<file path="src/rtl/ext_mem_pkg.sv">
// Shared definitions for the external data memory arbiter and its read tag pipe.
package ext_mem_pkg;

  // Default read latency of memory_ext_1: control latch plus output register.
  localparam int unsigned RD_LAT_DEF = 2;

  // Width of the starvation counter; wide enough for MAX_WAIT up to 15.
  localparam int unsigned WCNT_W = 4;

  // Arbitration states.
  typedef enum logic [1:0] {
    C_PRI  = 2'd0,
    D_PRI  = 2'd1,
    D_LOCK = 2'd2
  } arb_state_e;

  // Owner of an in-flight read.
  localparam logic OWN_C = 1'b0;
  localparam logic OWN_D = 1'b1;

  // Saturating increment of the starvation counter.
  function automatic logic [WCNT_W-1:0] sat_inc(input logic [WCNT_W-1:0] v,
                                                input logic [WCNT_W-1:0] top);
    return (v >= top) ? top : v + WCNT_W'(1);
  endfunction

endpackage

</file>
<file path="src/rtl/ext_mem_rd_tag.sv">
// In-flight read tracker: shifts {valid, owner} alongside the memory read
// pipeline and steers the returning word to the requester that issued it.
module ext_mem_rd_tag
  import ext_mem_pkg::*;
#(
  parameter int unsigned RD_LAT   = RD_LAT_DEF,
  parameter int unsigned DMD_SIZE = 4
) (
  input  logic                clk,
  input  logic                reset,
  input  logic                ld_vld,
  input  logic                ld_own,
  input  logic [DMD_SIZE-1:0] m_rdt,
  output logic                c_rvld,
  output logic [DMD_SIZE-1:0] c_rdt,
  output logic                d_rvld,
  output logic [DMD_SIZE-1:0] d_rdt
);

  logic [RD_LAT-1:0]   vld_q;
  logic [RD_LAT-1:0]   own_q;
  logic                hit_c;
  logic                hit_d;
  logic [DMD_SIZE-1:0] c_rdt_q;
  logic [DMD_SIZE-1:0] d_rdt_q;

  // Tag shift register, loaded every edge; reset drops all pending reads.
  always_ff @(posedge clk) begin
    if (!reset) begin
      vld_q <= '0;
      own_q <= '0;
    end else begin
      vld_q <= RD_LAT'({vld_q, ld_vld});
      own_q <= RD_LAT'({own_q, ld_own});
    end
  end

  // Last stage selects which requester sees the word on m_rdt this cycle.
  always_comb begin
    hit_c = reset & vld_q[RD_LAT-1] & (own_q[RD_LAT-1] == OWN_C);
    hit_d = reset & vld_q[RD_LAT-1] & (own_q[RD_LAT-1] == OWN_D);
  end

  // Hold each requester's last returned word between its own returns.
  always_ff @(posedge clk) begin
    if (!reset) begin
      c_rdt_q <= '0;
      d_rdt_q <= '0;
    end else begin
      if (hit_c) c_rdt_q <= m_rdt;
      if (hit_d) d_rdt_q <= m_rdt;
    end
  end

  // Return demux; everything reads as zero while reset is asserted.
  always_comb begin
    c_rvld = hit_c;
    d_rvld = hit_d;
    c_rdt  = '0;
    d_rdt  = '0;
    if (reset) begin
      c_rdt = hit_c ? m_rdt : c_rdt_q;
      d_rdt = hit_d ? m_rdt : d_rdt_q;
    end
  end

endmodule

</file>
<file path="src/rtl/ext_mem_arbiter.sv">
// Two-requester arbiter for the single-port external data memory: the core
// (C) and the DMA engine (D) share memory_ext_1, one access per cycle, with a
// starvation guard for D, a D burst lock, and per-owner read return.
module ext_mem_arbiter
  import ext_mem_pkg::*;
#(
  parameter int unsigned DMA_SIZE = 3,
  parameter int unsigned DMD_SIZE = 4,
  parameter int unsigned RD_LAT   = RD_LAT_DEF,
  parameter int unsigned MAX_WAIT = 3
) (
  input  logic                clk,
  input  logic                reset,
  input  logic                c_req,
  input  logic                c_wrb,
  input  logic [DMA_SIZE-1:0] c_add,
  input  logic [DMD_SIZE-1:0] c_dt,
  output logic                c_gnt,
  output logic                c_rvld,
  output logic [DMD_SIZE-1:0] c_rdt,
  input  logic                d_req,
  input  logic                d_wrb,
  input  logic [DMA_SIZE-1:0] d_add,
  input  logic [DMD_SIZE-1:0] d_dt,
  input  logic                d_lock,
  output logic                d_gnt,
  output logic                d_rvld,
  output logic [DMD_SIZE-1:0] d_rdt,
  output logic                m_cslt,
  output logic                m_wrb,
  output logic [DMA_SIZE-1:0] m_add,
  output logic [DMD_SIZE-1:0] m_dt,
  input  logic [DMD_SIZE-1:0] m_rdt
);

  localparam logic [WCNT_W-1:0] WAIT_TOP = WCNT_W'(MAX_WAIT - 1);

  // Reject parameter values the counter and tag pipe cannot represent.
  if (MAX_WAIT < 1 || MAX_WAIT > 15) begin : g_bad_max_wait
    $error("ext_mem_arbiter: MAX_WAIT must be in 1..15");
  end
  if (RD_LAT < 1) begin : g_bad_rd_lat
    $error("ext_mem_arbiter: RD_LAT must be at least 1");
  end

  arb_state_e        state;
  logic [WCNT_W-1:0] wait_cnt;
  logic [WCNT_W-1:0] wait_inc;
  logic              contested;
  logic              rd_ld;
  logic              rd_own;

  // Grant decision for the current cycle; nobody is granted during reset.
  always_comb begin
    c_gnt = 1'b0;
    d_gnt = 1'b0;
    if (reset) begin
      case (state)
        D_PRI: begin
          d_gnt = d_req;
          c_gnt = c_req & ~d_req;
        end
        D_LOCK: begin
          d_gnt = d_req;
        end
        default: begin
          c_gnt = c_req;
          d_gnt = d_req & ~c_req;
        end
      endcase
    end
  end

  always_comb begin
    contested = c_req & d_req;
    wait_inc  = sat_inc(wait_cnt, WAIT_TOP);
  end

  // Arbitration state and starvation counter.
  always_ff @(posedge clk) begin
    if (!reset) begin
      state    <= C_PRI;
      wait_cnt <= '0;
    end else begin
      case (state)
        C_PRI: begin
          if (d_gnt) begin
            wait_cnt <= '0;
            if (d_lock) state <= D_LOCK;
          end else if (contested) begin
            wait_cnt <= wait_inc;
            if (wait_inc == WAIT_TOP) state <= D_PRI;
          end
        end
        D_PRI: begin
          if (d_gnt) begin
            wait_cnt <= '0;
            state    <= d_lock ? D_LOCK : C_PRI;
          end
        end
        D_LOCK: begin
          if (d_gnt) wait_cnt <= '0;
          if (!d_lock || !d_req) begin
            state    <= C_PRI;
            wait_cnt <= '0;
          end
        end
        default: begin
          state    <= C_PRI;
          wait_cnt <= '0;
        end
      endcase
    end
  end

  // Memory port mux: the winner's request goes out in its grant cycle.
  always_comb begin
    m_cslt = c_gnt | d_gnt;
    m_wrb  = 1'b0;
    m_add  = '0;
    m_dt   = '0;
    if (c_gnt) begin
      m_wrb = c_wrb;
      m_add = c_add;
      m_dt  = c_dt;
    end else if (d_gnt) begin
      m_wrb = d_wrb;
      m_add = d_add;
      m_dt  = d_dt;
    end
  end

  // Tag issued alongside each access: only granted reads carry a valid tag.
  always_comb begin
    rd_ld  = (c_gnt & ~c_wrb) | (d_gnt & ~d_wrb);
    rd_own = d_gnt ? OWN_D : OWN_C;
  end

  ext_mem_rd_tag #(
    .RD_LAT   (RD_LAT),
    .DMD_SIZE (DMD_SIZE)
  ) u_rd_tag (
    .clk    (clk),
    .reset  (reset),
    .ld_vld (rd_ld),
    .ld_own (rd_own),
    .m_rdt  (m_rdt),
    .c_rvld (c_rvld),
    .c_rdt  (c_rdt),
    .d_rvld (d_rvld),
    .d_rdt  (d_rdt)
  );

endmodule
</file>
<file path="config.mk">
export PLATFORM = asap7
export DESIGN_NAME = ext_mem_arbiter
export DESIGN_NICKNAME = d
export VERILOG_FILES = /design/src/rtl/ext_mem_pkg.sv /design/src/rtl/ext_mem_rd_tag.sv /design/src/rtl/ext_mem_arbiter.sv
export SDC_FILE = /design/constraint.sdc
export NUM_CORES = 1
export LEC_CHECK = 0
export ABC_AREA = 0
export BUFFER_PORTS_ARGS = -buffer_cell BUFx4_ASAP7_75t_R
export CORE_ASPECT_RATIO = 1.25
export CORE_UTILIZATION = 47
export CORNER = TC
export CTS_CLUSTER_DIAMETER = 15
export DETAILED_ROUTE_END_ITERATION = 8
export MAX_ROUTING_LAYER = M5
export PLACE_DENSITY = 0.8
export RECOVER_POWER = 50
export SYNTH_ARGS = -nofsm -noshare
export SYNTH_HDL_FRONTEND = slang
export SYNTH_SLANG_ARGS = --single-unit
export TNS_END_PERCENT = 1
</file>
<file path="constraint.sdc">
# times in ps, capacitances in fF
create_clock -name clk -period 250 [get_ports clk]
set_clock_uncertainty 10 [all_clocks]
set_input_delay 0 -clock clk [delete_from_list [all_inputs] [get_ports clk]]
set_output_delay 0 -clock clk [all_outputs]
set_load 5 [all_outputs]
</file>
<file path="asap7_excerpts/config.mk">
# Some lines of asap7/config.mk
# The design's config.mk overrides what is set with ?=.
export DONT_USE_CELLS          = *x1p*_ASAP7* *xp*_ASAP7*
export DONT_USE_CELLS          += SDF* ICG*
export MIN_ROUTING_LAYER       ?= M2
export MIN_CLK_ROUTING_LAYER   ?= M4
export MAX_ROUTING_LAYER       ?= M7
</file>
<file path="asap7_excerpts/tech.lef">
# Some lines of asap7/lef/asap7_tech_1x_201209.lef
LAYER M1
  TYPE ROUTING ;
  DIRECTION VERTICAL ;
  PITCH 0.036 ;
  WIDTH 0.018 ;
END M1
LAYER M2
  TYPE ROUTING ;
  DIRECTION HORIZONTAL ;
  WIDTH 0.018 ;
  PITCH 0.045 0.036 ;
END M2
LAYER M3
  TYPE ROUTING ;
  DIRECTION VERTICAL ;
  PITCH 0.036 ;
  WIDTH 0.018 ;
END M3
LAYER M4
  TYPE ROUTING ;
  DIRECTION HORIZONTAL ;
  PITCH 0.048 ;
  WIDTH 0.024 ;
END M4
LAYER M5
  TYPE ROUTING ;
  DIRECTION VERTICAL ;
  PITCH 0.048 ;
  WIDTH 0.024 ;
END M5
LAYER M6
  TYPE ROUTING ;
  DIRECTION HORIZONTAL ;
  PITCH 0.064 ;
  WIDTH 0.032 ;
END M6
LAYER M7
  TYPE ROUTING ;
  DIRECTION VERTICAL ;
  PITCH 0.064 ;
  WIDTH 0.032 ;
  TYPE ROUTING ;
  DIRECTION VERTICAL ;
END M7
# Some lines of asap7/lef/asap7sc7p5t_28_R_1x_220121a.lef
SITE asap7sc7p5t
  CLASS CORE ;
  SIZE 0.054 BY 0.270 ;
END asap7sc7p5t
</file>
<file path="asap7_excerpts/setRC.tcl">
# Some lines of asap7/setRC.tcl
# kohm/um and fF/um, for estimates until the routed wires are extracted.
set_layer_rc -layer M2 -resistance 4.62311E-02 -capacitance 1.84542E-01
set_layer_rc -layer M3 -resistance 3.63251E-02 -capacitance 1.53955E-01
set_layer_rc -layer M4 -resistance 2.03083E-02 -capacitance 1.89434E-01
set_layer_rc -layer M5 -resistance 1.93005E-02 -capacitance 1.71593E-01
set_layer_rc -layer M6 -resistance 1.18619E-02 -capacitance 1.76146E-01
set_layer_rc -layer M7 -resistance 1.25311E-02 -capacitance 1.47030E-01
set_wire_rc -signal -resistance 3.23151E-02 -capacitance 1.73323E-01
set_wire_rc -clock -resistance 5.13971E-02 -capacitance 1.44549E-01
</file>
<file path="asap7_excerpts/cells.lib">
/* An excerpt, not the whole library; the values are those that the flow read. Cells: for some kinds
   of gate, the type with the most instances after synthesis. It also covers part of the worst setup
   path after layout. Delay tables are given for some arcs of that path, cut to the rows and columns
   near its slews and loads. Of an arc's conditions, only those that set its delay on the path are
   kept. The other tables are samples, cut to their first index points. All files have the units and
   conditions of the first. Everything else is left out. */
/* asap7/lib/NLDM/asap7sc7p5t_AO_RVT_TT_nldm_211120.lib.gz */
library (asap7sc7p5t_AO_RVT_TT_nldm_211120) {
  delay_model : table_lookup;
  capacitive_load_unit (1,ff);
  leakage_power_unit : "1pW";
  time_unit : "1ps";
  voltage_unit : "1V";
  nom_temperature : 25;
  nom_voltage : 0.7;
  operating_conditions (PVT_0P7V_25C) {
    process : 1;
    temperature : 25;
    voltage : 0.7;
  }
  lu_table_template (delay_template_7x7_x1) {
    variable_1 : input_net_transition;
    variable_2 : total_output_net_capacitance;
  }
  power_lut_template (power_template_7x7_x1) {
    variable_1 : input_transition_time;
    variable_2 : total_output_net_capacitance;
  }
  cell (AO22x2_ASAP7_75t_R) {
    area : 0.1458;
    leakage_power () {
      value : 189.949;
    }
    pin (Y) {
      direction : output;
      function : "(A1 * A2) + (B1 * B2)";
      max_capacitance : 92.16;
      timing () {
        related_pin : "A1";
        timing_sense : positive_unate;
        timing_type : combinational;
        when : "(A2 * !B1 * B2)";
        cell_rise (delay_template_7x7_x1) {
          index_1 ("10, 20, 40");
          index_2 ("1.44, 2.88, 5.76");
          values ( \
            "23.3947, 27.2145, 33.7431", \
            "25.7626, 29.5767, 36.1054", \
            "29.9736, 33.8367, 40.3966" \
          );
        }
      }
      internal_power () {
        related_pin : "B2";
        when : "(!A1 * !A2 * B1)";
        rise_power (power_template_7x7_x1) {
          index_1 ("5, 10, 20");
          index_2 ("1.44, 2.88, 5.76");
          values ( \
            "0.166602, 0.174744, 0.18295", \
            "0.162717, 0.170307, 0.178593", \
            "0.15372, 0.161137, 0.168581" \
          );
        }
      }
    }
    pin (A1) {
      direction : input;
      capacitance : 0.510194;
    }
    pin (A2) {
      direction : input;
      capacitance : 0.558678;
    }
    pin (B1) {
      direction : input;
      capacitance : 0.546109;
    }
    pin (B2) {
      direction : input;
      capacitance : 0.584891;
    }
  }
}
/* asap7/lib/NLDM/asap7sc7p5t_INVBUF_RVT_TT_nldm_220122.lib.gz */
library (asap7sc7p5t_INVBUF_RVT_TT_nldm_211120) {
  lu_table_template (delay_template_7x7_x1) {
    variable_1 : input_net_transition;
    variable_2 : total_output_net_capacitance;
  }
  cell (BUFx6f_ASAP7_75t_R) {
    area : 0.1458;
    pin (Y) {
      direction : output;
      function : "A";
      max_capacitance : 184.32;
      timing () {
        related_pin : "A";
        timing_sense : positive_unate;
        timing_type : combinational;
        cell_rise (delay_template_7x7_x1) {
          index_1 ("10, 20, 40");
          index_2 ("2.88, 5.76");
          values ( \
            "16.4199, 18.8364", \
            "19.7255, 22.1322", \
            "24.7103, 27.1907" \
          );
        }
      }
    }
    pin (A) {
      direction : input;
      capacitance : 1.20287;
    }
  }
  cell (INVx1_ASAP7_75t_R) {
    area : 0.04374;
    leakage_power () {
      value : 51.1588;
    }
    pin (Y) {
      direction : output;
      function : "!A";
      max_capacitance : 46.08;
    }
    pin (A) {
      direction : input;
      capacitance : 0.619928;
    }
  }
  cell (INVx2_ASAP7_75t_R) {
    area : 0.05832;
    pin (Y) {
      direction : output;
      function : "!A";
      max_capacitance : 92.16;
      timing () {
        related_pin : "A";
        timing_sense : negative_unate;
        timing_type : combinational;
        cell_rise (delay_template_7x7_x1) {
          index_1 ("20, 40, 80");
          index_2 ("2.88, 5.76, 11.52");
          values ( \
            "14.8192, 20.7805, 32.1129", \
            "20.0835, 27.8112, 39.6002", \
            "27.2426, 38.1003, 53.869" \
          );
        }
      }
    }
    pin (A) {
      direction : input;
      capacitance : 1.19281;
    }
  }
}
/* asap7/lib/NLDM/asap7sc7p5t_OA_RVT_TT_nldm_211120.lib.gz */
library (asap7sc7p5t_OA_RVT_TT_nldm_211120) {
  cell (OA211x2_ASAP7_75t_R) {
    area : 0.11664;
    leakage_power () {
      value : 158.446;
    }
    pin (Y) {
      direction : output;
      function : "(A1 * B * C) + (A2 * B * C)";
      max_capacitance : 92.16;
    }
    pin (A1) {
      direction : input;
      capacitance : 0.488092;
    }
    pin (A2) {
      direction : input;
      capacitance : 0.516908;
    }
    pin (B) {
      direction : input;
      capacitance : 0.393812;
    }
    pin (C) {
      direction : input;
      capacitance : 0.404454;
    }
  }
}
/* asap7/lib/NLDM/asap7sc7p5t_SEQ_RVT_TT_nldm_220123.lib */
library (asap7sc7p5t_SEQ_RVT_TT_nldm_220123) {
  lu_table_template (delay_template_7x7) {
    variable_1 : input_net_transition;
    variable_2 : total_output_net_capacitance;
  }
  power_lut_template (passive_power_template_7x1) {
    variable_1 : input_transition_time;
  }
  cell (DFFHQNx1_ASAP7_75t_R) {
    area : 0.2916;
    leakage_power () {
      value : 229.737;
    }
    pin (QN) {
      direction : output;
      function : "IQN";
      max_capacitance : 46.08;
      timing () {
        related_pin : "CLK";
        timing_sense : non_unate;
        timing_type : rising_edge;
        cell_fall (delay_template_7x7) {
          index_1 ("20, 40, 80");
          index_2 ("2.88, 5.76");
          values ( \
            "63.9543, 76.3841", \
            "69.5821, 82.014", \
            "77.3232, 89.7627" \
          );
        }
      }
    }
    pin (CLK) {
      direction : input;
      capacitance : 0.474736;
      internal_power () {
        when : "(!D * !QN)";
        fall_power (passive_power_template_7x1) {
          index_1 ("5, 10");
          values ( \
            "0.573837, 0.570405" \
          );
        }
      }
    }
    pin (D) {
      direction : input;
      capacitance : 0.558822;
    }
    ff (IQN,IQNN) {
      clocked_on : "CLK";
      next_state : "!D";
    }
  }
}
/* asap7/lib/NLDM/asap7sc7p5t_SIMPLE_RVT_TT_nldm_211120.lib.gz */
library (asap7sc7p5t_SIMPLE_RVT_TT_nldm_211120) {
  lu_table_template (delay_template_7x7_x1) {
    variable_1 : input_net_transition;
    variable_2 : total_output_net_capacitance;
  }
  cell (AND3x1_ASAP7_75t_R) {
    area : 0.08748;
    leakage_power () {
      value : 100.76;
    }
    pin (Y) {
      direction : output;
      function : "(A * B * C)";
      max_capacitance : 46.08;
    }
    pin (A) {
      direction : input;
      capacitance : 0.589755;
    }
    pin (B) {
      direction : input;
      capacitance : 0.553015;
    }
    pin (C) {
      direction : input;
      capacitance : 0.55229;
    }
  }
  cell (AND4x2_ASAP7_75t_R) {
    area : 0.11664;
    pin (Y) {
      direction : output;
      function : "(A * B * C * D)";
      max_capacitance : 92.16;
      timing () {
        related_pin : "B";
        timing_sense : positive_unate;
        timing_type : combinational;
        cell_rise (delay_template_7x7_x1) {
          index_1 ("5, 10, 20");
          index_2 ("2.88, 5.76");
          values ( \
            "38.9979, 46.6861", \
            "40.0818, 47.7807", \
            "42.3004, 49.9744" \
          );
        }
      }
    }
    pin (A) {
      direction : input;
      capacitance : 0.594102;
    }
    pin (B) {
      direction : input;
      capacitance : 0.551155;
    }
    pin (C) {
      direction : input;
      capacitance : 0.548683;
    }
    pin (D) {
      direction : input;
      capacitance : 0.565816;
    }
  }
  cell (OR3x1_ASAP7_75t_R) {
    area : 0.08748;
    pin (Y) {
      direction : output;
      function : "(A) + (B) + (C)";
      max_capacitance : 46.08;
      timing () {
        related_pin : "A";
        timing_sense : positive_unate;
        timing_type : combinational;
        cell_rise (delay_template_7x7_x1) {
          index_1 ("20, 40");
          index_2 ("0.72, 1.44");
          values ( \
            "17.8554, 20.9173", \
            "21.6362, 24.7738" \
          );
        }
      }
    }
    pin (A) {
      direction : input;
      capacitance : 0.591509;
    }
    pin (B) {
      direction : input;
      capacitance : 0.553062;
    }
    pin (C) {
      direction : input;
      capacitance : 0.553348;
    }
  }
}
</file>
==> Yosys cells after proc, flatten, opt, wreduce, memory -nomap -nowiden <==
Index checks and enable logic that the tools add are counted.
{ "totals": {"in_bits": 25, "ff_bits": 18, "output_inout_bits": 21, "elab_cells": 66} }
{ "op_classes": {"eq_ne": 8, "add_sub_neg": 1, "magnitude_cmp": 1, "n_reduce_logical": 6, "bitwise": 15, "n_mux": 29} }
{ "ops": {"columns": ["op", "n"], "rows": [
  ["4-bit 2-to-1 mux", 11],
  ["2-bit 2-to-1 mux", 7],
  ["4-bit case mux with 3 select lines", 1],
  ["3-bit inequality test (second input constant)", 3],
  ["1-bit bitwise AND", 8],
  ["1-bit 2-to-1 mux", 6],
  ["3-bit 2-to-1 mux", 2],
  ["2-bit case mux with 3 select lines", 1],
  ["1-bit inverter", 5],
  ["5-bit AND reduction", 1],
  ["4-bit by 1-bit adder with 4-bit output (second input constant)", 1],
  ["4-bit by 2-bit == test with 1-bit output (second input constant)", 1],
  ["4-bit by 2-bit >= comparator with 1-bit output (second input constant)", 1],
  ["2-bit inequality test (second input constant)", 2],
  ["2-bit by 1-bit == test with 1-bit output (second input constant)", 1],
  ["2-bit == test (second input constant)", 1],
  ["1-bit logical NOT", 2],
  ["2-bit logical NOT", 1],
  ["1-bit bitwise OR", 2],
  ["1-bit case mux with 2 select lines", 1],
  ["2-bit OR reduction", 1],
  ["1-bit logical OR", 1]
]} }

==> Logic depth before layout (Yosys ltp) <==
{ "depth": {"word_depth": 7, "mapped_depth": 6, "ltp_nobuf": 4} }

==> Modules after synthesis <==
From an unflattened synthesis, not the netlist that was laid out.
{ "hier_totals": {"hier_cells": 99, "hier_area_um2": 13.020} }
{ "by_module_without_submodules": {"columns": ["mod", "instances", "area_per_inst_um2", "seq_area_each_um2", "cells_per_inst"], "rows": [
  ["ext_mem_rd_tag", 1, 6.517, 3.499, 48],
  ["ext_mem_arbiter", 1, 6.503, 1.750, 51]
]} }

==> Least setup slack after synthesis <==
OpenSTA, ideal clock, no wires.
{ "synth_path": {"kind": "register to register", "startpoint": "reg state[1]", "endpoint": "reg u_rd_tag.vld_q[0]", "setup_time_ps": 19.0, "slack_ps": 29.2, "n_path_buf": 2, "arrival_time_ps": 191.8, "t_required_ps": 221.0, "synth_period_minus_slack_ps": 220.8, "stages_incl_launch_ff": 7, "path_cell_list": "DFFHQNx1 > BUFx6f > INVx2 > OR3x1 > AND4x1 > BUFx3 > AO22x2"} }
{ "synth_between": {"word_cells_on_any_way": 10, "cone_classes": "2 x eq/ne; 4 x mux; 3 x bitwise; 1 x reduce/logical"} }
{ "synth_lines": {"columns": ["element", "line_no", "text"], "rows": [
  ["start: declaration", "ext_mem_arbiter.sv:46", "arb_state_e state;"],
  ["start signal: assignment", "ext_mem_arbiter.sv:98", "state <= d_lock ? D_LOCK : C_PRI;"],
  ["2-bit == test / 2-bit by 1-bit == test with 1-bit output (equally long branches)", "ext_mem_arbiter.sv:58", "case (state)"],
  ["1-bit case mux with 2 select lines (*)", "ext_mem_arbiter.sv:58", null],
  ["1-bit 2-to-1 mux (*)", "ext_mem_arbiter.sv:57", "if (reset) begin"],
  ["net c_gnt", "ext_mem_arbiter.sv:18", "output logic c_gnt,"],
  ["1-bit bitwise AND (*)", "ext_mem_arbiter.sv:135", "rd_ld = (c_gnt & ~c_wrb) | (d_gnt & ~d_wrb);"],
  ["1-bit bitwise OR (*)", "ext_mem_arbiter.sv:135", null],
  ["end signal: assignment", "ext_mem_rd_tag.sv:33", "vld_q <= RD_LAT'({vld_q, ld_vld});"],
  ["end: declaration", "ext_mem_rd_tag.sv:20", "logic [RD_LAT-1:0] vld_q;"]
]} }
Mark *: on every way through the listed nets, which the timed path passes. The rest lies on a longest branch.
A chain may end at the register's enable or synchronous reset.

==> Worst setup path in the final report <==
{ "layout_path": {"startpoint": "reg state[1]", "endpoint": "out m_add[2]"} }
{ "layout_between": {"elab_chain_len": 6, "word_cells_on_any_way": 9, "cone_classes": "2 x eq/ne; 6 x mux; 1 x reduce/logical"} }
{ "layout_rtl": {"columns": ["element", "line_no", "text"], "rows": [
  ["2-bit == test / 2-bit by 1-bit == test with 1-bit output (equally long branches)", "ext_mem_arbiter.sv:58", null],
  ["2-bit OR reduction (no line)", null, null],
  ["1-bit 2-to-1 mux", "ext_mem_arbiter.sv:58", null],
  ["1-bit 2-to-1 mux", "ext_mem_arbiter.sv:57", null],
  ["3-bit 2-to-1 mux", "ext_mem_arbiter.sv:126", "end else if (d_gnt) begin"],
  ["3-bit 2-to-1 mux (*)", "ext_mem_arbiter.sv:122", "if (c_gnt) begin"],
  ["end: declaration", "ext_mem_arbiter.sv:31", "output logic [DMA_SIZE-1:0] m_add,"]
]} }
Mark *: on every way between the ends. The rest lies on a longest branch, timed or not.

==> The excerpt's cells in the synthesized netlist <==
{ "synth_cell_usage": {"columns": ["lib_cell", "n", "total_area_um2"], "rows": [
  ["DFFHQNx1", 18, 5.249],
  ["INVx1", 17, 0.744],
  ["AO22x2", 9, 1.312],
  ["OA211x2", 7, 0.816],
  ["AND3x1", 7, 0.612],
  ["OR3x1", 3, 0.262],
  ["BUFx6f", 2, 0.292],
  ["INVx2", 2, 0.117],
  ["other types (11)", 35, 3.251],
  ["all cells", 100, 12.655]
]} }

==> Slew, load and delay along the final worst setup path <==
Loads are pin plus wire capacitance. Wire resistance can move a delay away from a plain table lookup.
{ "layout_path_start": {"kind": "register to output", "launch_clock_arrival_ps": 44.0} }
{ "layout_arcs": {"columns": ["lib_cell", "arc", "edge_in_out", "wire_delay_in_ps", "input_transition_ps", "load_fF", "cell_delay_ps", "t_out_ps"], "rows": [
  ["DFFHQNx1", "CLK to QN", "rise to fall", 0.0, 29.2, 3.07, 67.2, 111.3],
  ["INVx2", "A to Y", "fall to rise", 0.3, 36.7, 2.97, 19.4, 130.9],
  ["OR3x1", "A to Y", "rise to rise", 0.2, 22.5, 1.43, 21.3, 152.5],
  ["AND4x2", "B to Y", "rise to rise", 0.1, 16.5, 4.14, 44.8, 197.3],
  ["AO22x2", "A1 to Y", "rise to rise", 0.3, 29.6, 1.44, 27.7, 225.4],
  ["BUFx6f", "A to Y", "rise to rise", 0.2, 12.8, 5.39, 19.1, 244.6]
]} }
{ "layout_path_end": {"arrival_time_ps": 245.4, "t_required_ps": 240.0, "slack_ps": -5.4} }

==> results.md <==
- Skew-Pair Late Insertion Delay: around 44 ps
- Layout Nets: about 190
- Area grow syn2layout: 61.0%
- Gr ovfl total: 0
- Final setup viols: 8
- CP max FO: 6
- Final hold vios: 0
- Sw Pwr: roughly 0.048 mW
- Synth top area share: 41.5%
- Leak Pwr: approximately 22 nW
- Slew Viols, Final: 0
- R2R Path Start: state[0]
- Final critical-path required period: between 200 and 300 ps
- WL M2: 96 µm
- Ant. Diodes: 0
- Starting Density: between 40% and 50%
- Worst rel slew slack: between 80% and 90%
- Residual DRC: 0
- CP endpoint kind: primary output
- VDD IR max: ~4.5 mV
- Reg clk slew, reported paths: 29 ps
- Count leader, synth: DFFHQNx1
- CP max-delay cell: DFFHQNx1
- CP startpoint kind: flip-flop
- Synth unique cells: 19
- Area of the mapped netlist: about 13 µm²
- Clk sinks: 18
- Post-synth top area cell: DFFHQNx1
- Placeable core area: roughly 26 µm²
- WL final: ~330 µm
- DPL Wire Length: between 200 and 250 µm
- Top FF cell, synth: DFFHQNx1
- Site Rows: 21
- Syn_nets: about 130
- Post-route setup slack: -5.38 ps
- WL M3: 178 µm
- Min-delay src: d_req
- Unrepaired setup endpoints after global routing: true
- Share of layout cells above drive strength 1: about three fifths
- Largest net degree at the start of global routing: 16
- Post-synthesis register bit count: 18
- Crit path largest cell delay: a little under 70 ps
- Fmax: slightly below 4000 MHz
- Tot Pwr: roughly 0.18 mW
- RD Place Congestion: 0.579
- Post-synthesis cell count: 100
- Outcome: finished, violations left
- Syn. warnings: 1
- Placed cell count: between 150 and 200
- Routed Antenna Nets: 0
- Routed wl M4: 27 µm
- CTS tree: done
- Critical Path AT: approximately 250 ps
- P_int: about 0.13 mW
- Top-Level Pins: between 40 and 50
- Clock power frac: between 20% and 30%
- Routed vias/inst: ~5.6
- Failing checks: negative setup slack
- H-Tree Depth: 1
- First-pass GRT wire length: around 530 µm
- Worst hold slack: roughly 3.5 ps
- Fin cells: around 200
- Cell Chain, Critical Path: INVx2 -> OR3x1 -> AND4x2 -> AO22x2 -> BUFx6f
- Dominant cells by area after synthesis: DFFHQNx1 (41%), AO22x2 (10%), OA211x2 (6.5%), AO21x1 (6.2%), INVx1 (5.9%)
- Hold crit path type: in2reg
- Sequential share of power: between 50% and 60%
- Num CTS Buffers: 3
- Sequential fraction of the synthesis area: 41.5%
- Period utilization: 102%
- PwrDens: between 8000 and 9000 mW/mm²
- Avg WL per Cell: ~1.6 µm
- Die area: approximately 52 µm²
- Maxcap violations: 0
- Filler cell count in the final layout: 135
- Max Root-Sink Buffers: 2
- Vias in the first global route: 1242
- Via count: about 1200
- DIE HEIGHT: just under 8 µm
- Switching Fraction: 26.8%
- WP data required: 240 ps
- Initial drt markers: 20
- Mapped Avg Cell Area: 0.127 µm²
- Beginning of the critical path: state[1]
- Worst slew pin tran: around 45 ps
- Worst path top cell family by delay: flip-flops
- Worst Setup Path Type: reg2out
- Die X-Extent: 6.64 µm
- Combinational share of power: between 20% and 30%
- Initial DRT Pass Iterations: 2
- Clock Root Buffer: BUFx2
- Crit path buffers/inverters: 2
- PortBufs: 45
- Asr flop ratio synth: 0%
- Worst slack at placement: roughly 17 ps
- Gr usage total: a little over a tenth
- Top cells by instance count after synthesis: DFFHQNx1 (18), INVx1 (17), AO21x1 (9), AO22x2 (9)
placed cells by master, fill, tap and decap left out, types with 3 or more instances in the layout:
master,instances
BUFx4,32
BUFx6f,12
AO22x2,9
AND3x1,7
OA211x2,7
OA21x2,4
DFFHQNx1,18
BUFx3,3
BUFx2,20
AND2x2,4
AO21x1,9
INVx1,17
NOR2x1,7
layout make-up:
cell class	instances	area [µm²]	share of cell area (%)
inverter	19	0.860	4.22
clock buffer	3	0.219	1.07
timing repair buffer	65	6.63	32.6
tap	42	1.22	6.01
sequential	18	5.25	25.8
multi-input combinational	59	6.18	30.4
power groups by stage:
stage | clock network [mW] | registers, mW | logic, mW
6_report | 0.0366 | 0.0890 | 0.0521
5_1_grt | 0.0388 | 0.0891 | 0.0536
4_1_cts | 0.0371 | 0.0890 | 0.0515
3_5_place_dp | 0 | 0.0928 | 0.0423
3_3_place_gp | 0 | 0.0928 | 0.0420
2_1_floorplan | 0 | 0.0925 | 0.0232
registers in the layout, summed over array words and instances (netlist names):
name	count
state	2
u_rd_tag.c_rdt_q	4
wait_cnt	4
u_rd_tag.vld_q	2
u_rd_tag.d_rdt_q	4
u_rd_tag.own_q	2
worst register-to-register path: stages (launching register included):
cell and delay (ps):
DFFHQNx1 69, XOR2x2 45, OA21x2 31, AO221x1 30, OA211x2 27
layer usage:
| metal | track usage (%) | vias up | part of all wire [%] |
|---|---|---|---|
| M7 | - | - | 0 |
| M3 | 20.2 | 72 | 54 |
| M6 | - | 0 | 0 |
| M1 | - | 471 | - |
| M4 | 2.57 | 27 | 8.2 |
| M2 | 12.5 | 584 | 29 |
| M5 | 4.53 | 0 | 8.8 |
worst paths after layout:
path	depth (start not counted)	to	slack, ps
worst min-delay path	4	wait_cnt[2]	4
worst max-delay path	5	m_add[2]	-5
worst min register to register	1	u_rd_tag.vld_q[1]	35
worst max register to register	4	state[1]	31
through the flow:
stage	setup TNS [ps]	utilization (%)	instance area, µm²
after floorplan	0	-	12.7
after global placement	0	69.3	18.0
after detailed placement	0	69.3	18.0
after CTS	-27.9	77.9	20.3
after global routing	-106	78.3	20.4
final	-29.1	78.3	20.4
what timing repair did:
| item | 4_1_cts | 5_1_grt |
|---|---|---|
| setup endpoints to repair | 14 | 13 |
| hold endpoints to repair | 18 | 0 |
| resized for setup | 24 | 4 |
| hold buffers | 17 | 0 |
| setup buffers | 1 | 0 |
| pin swaps | 16 | 0 |
| cloned | 2 | 0 |
kinds of logic (layout without fill, tap and decap cells):
group                  Yosys count  in the layout  synth area share, %
AND/OR/NAND/NOR                 27             28                 19.0
flip-flops                      18             18                 41.5
AO/OA/AOI/OAI                   29             30                 26.6
XOR/XNOR                         1              1                 1.27
buffers and inverters           25             87                 11.6
Power figures use the tool's default switching activity.
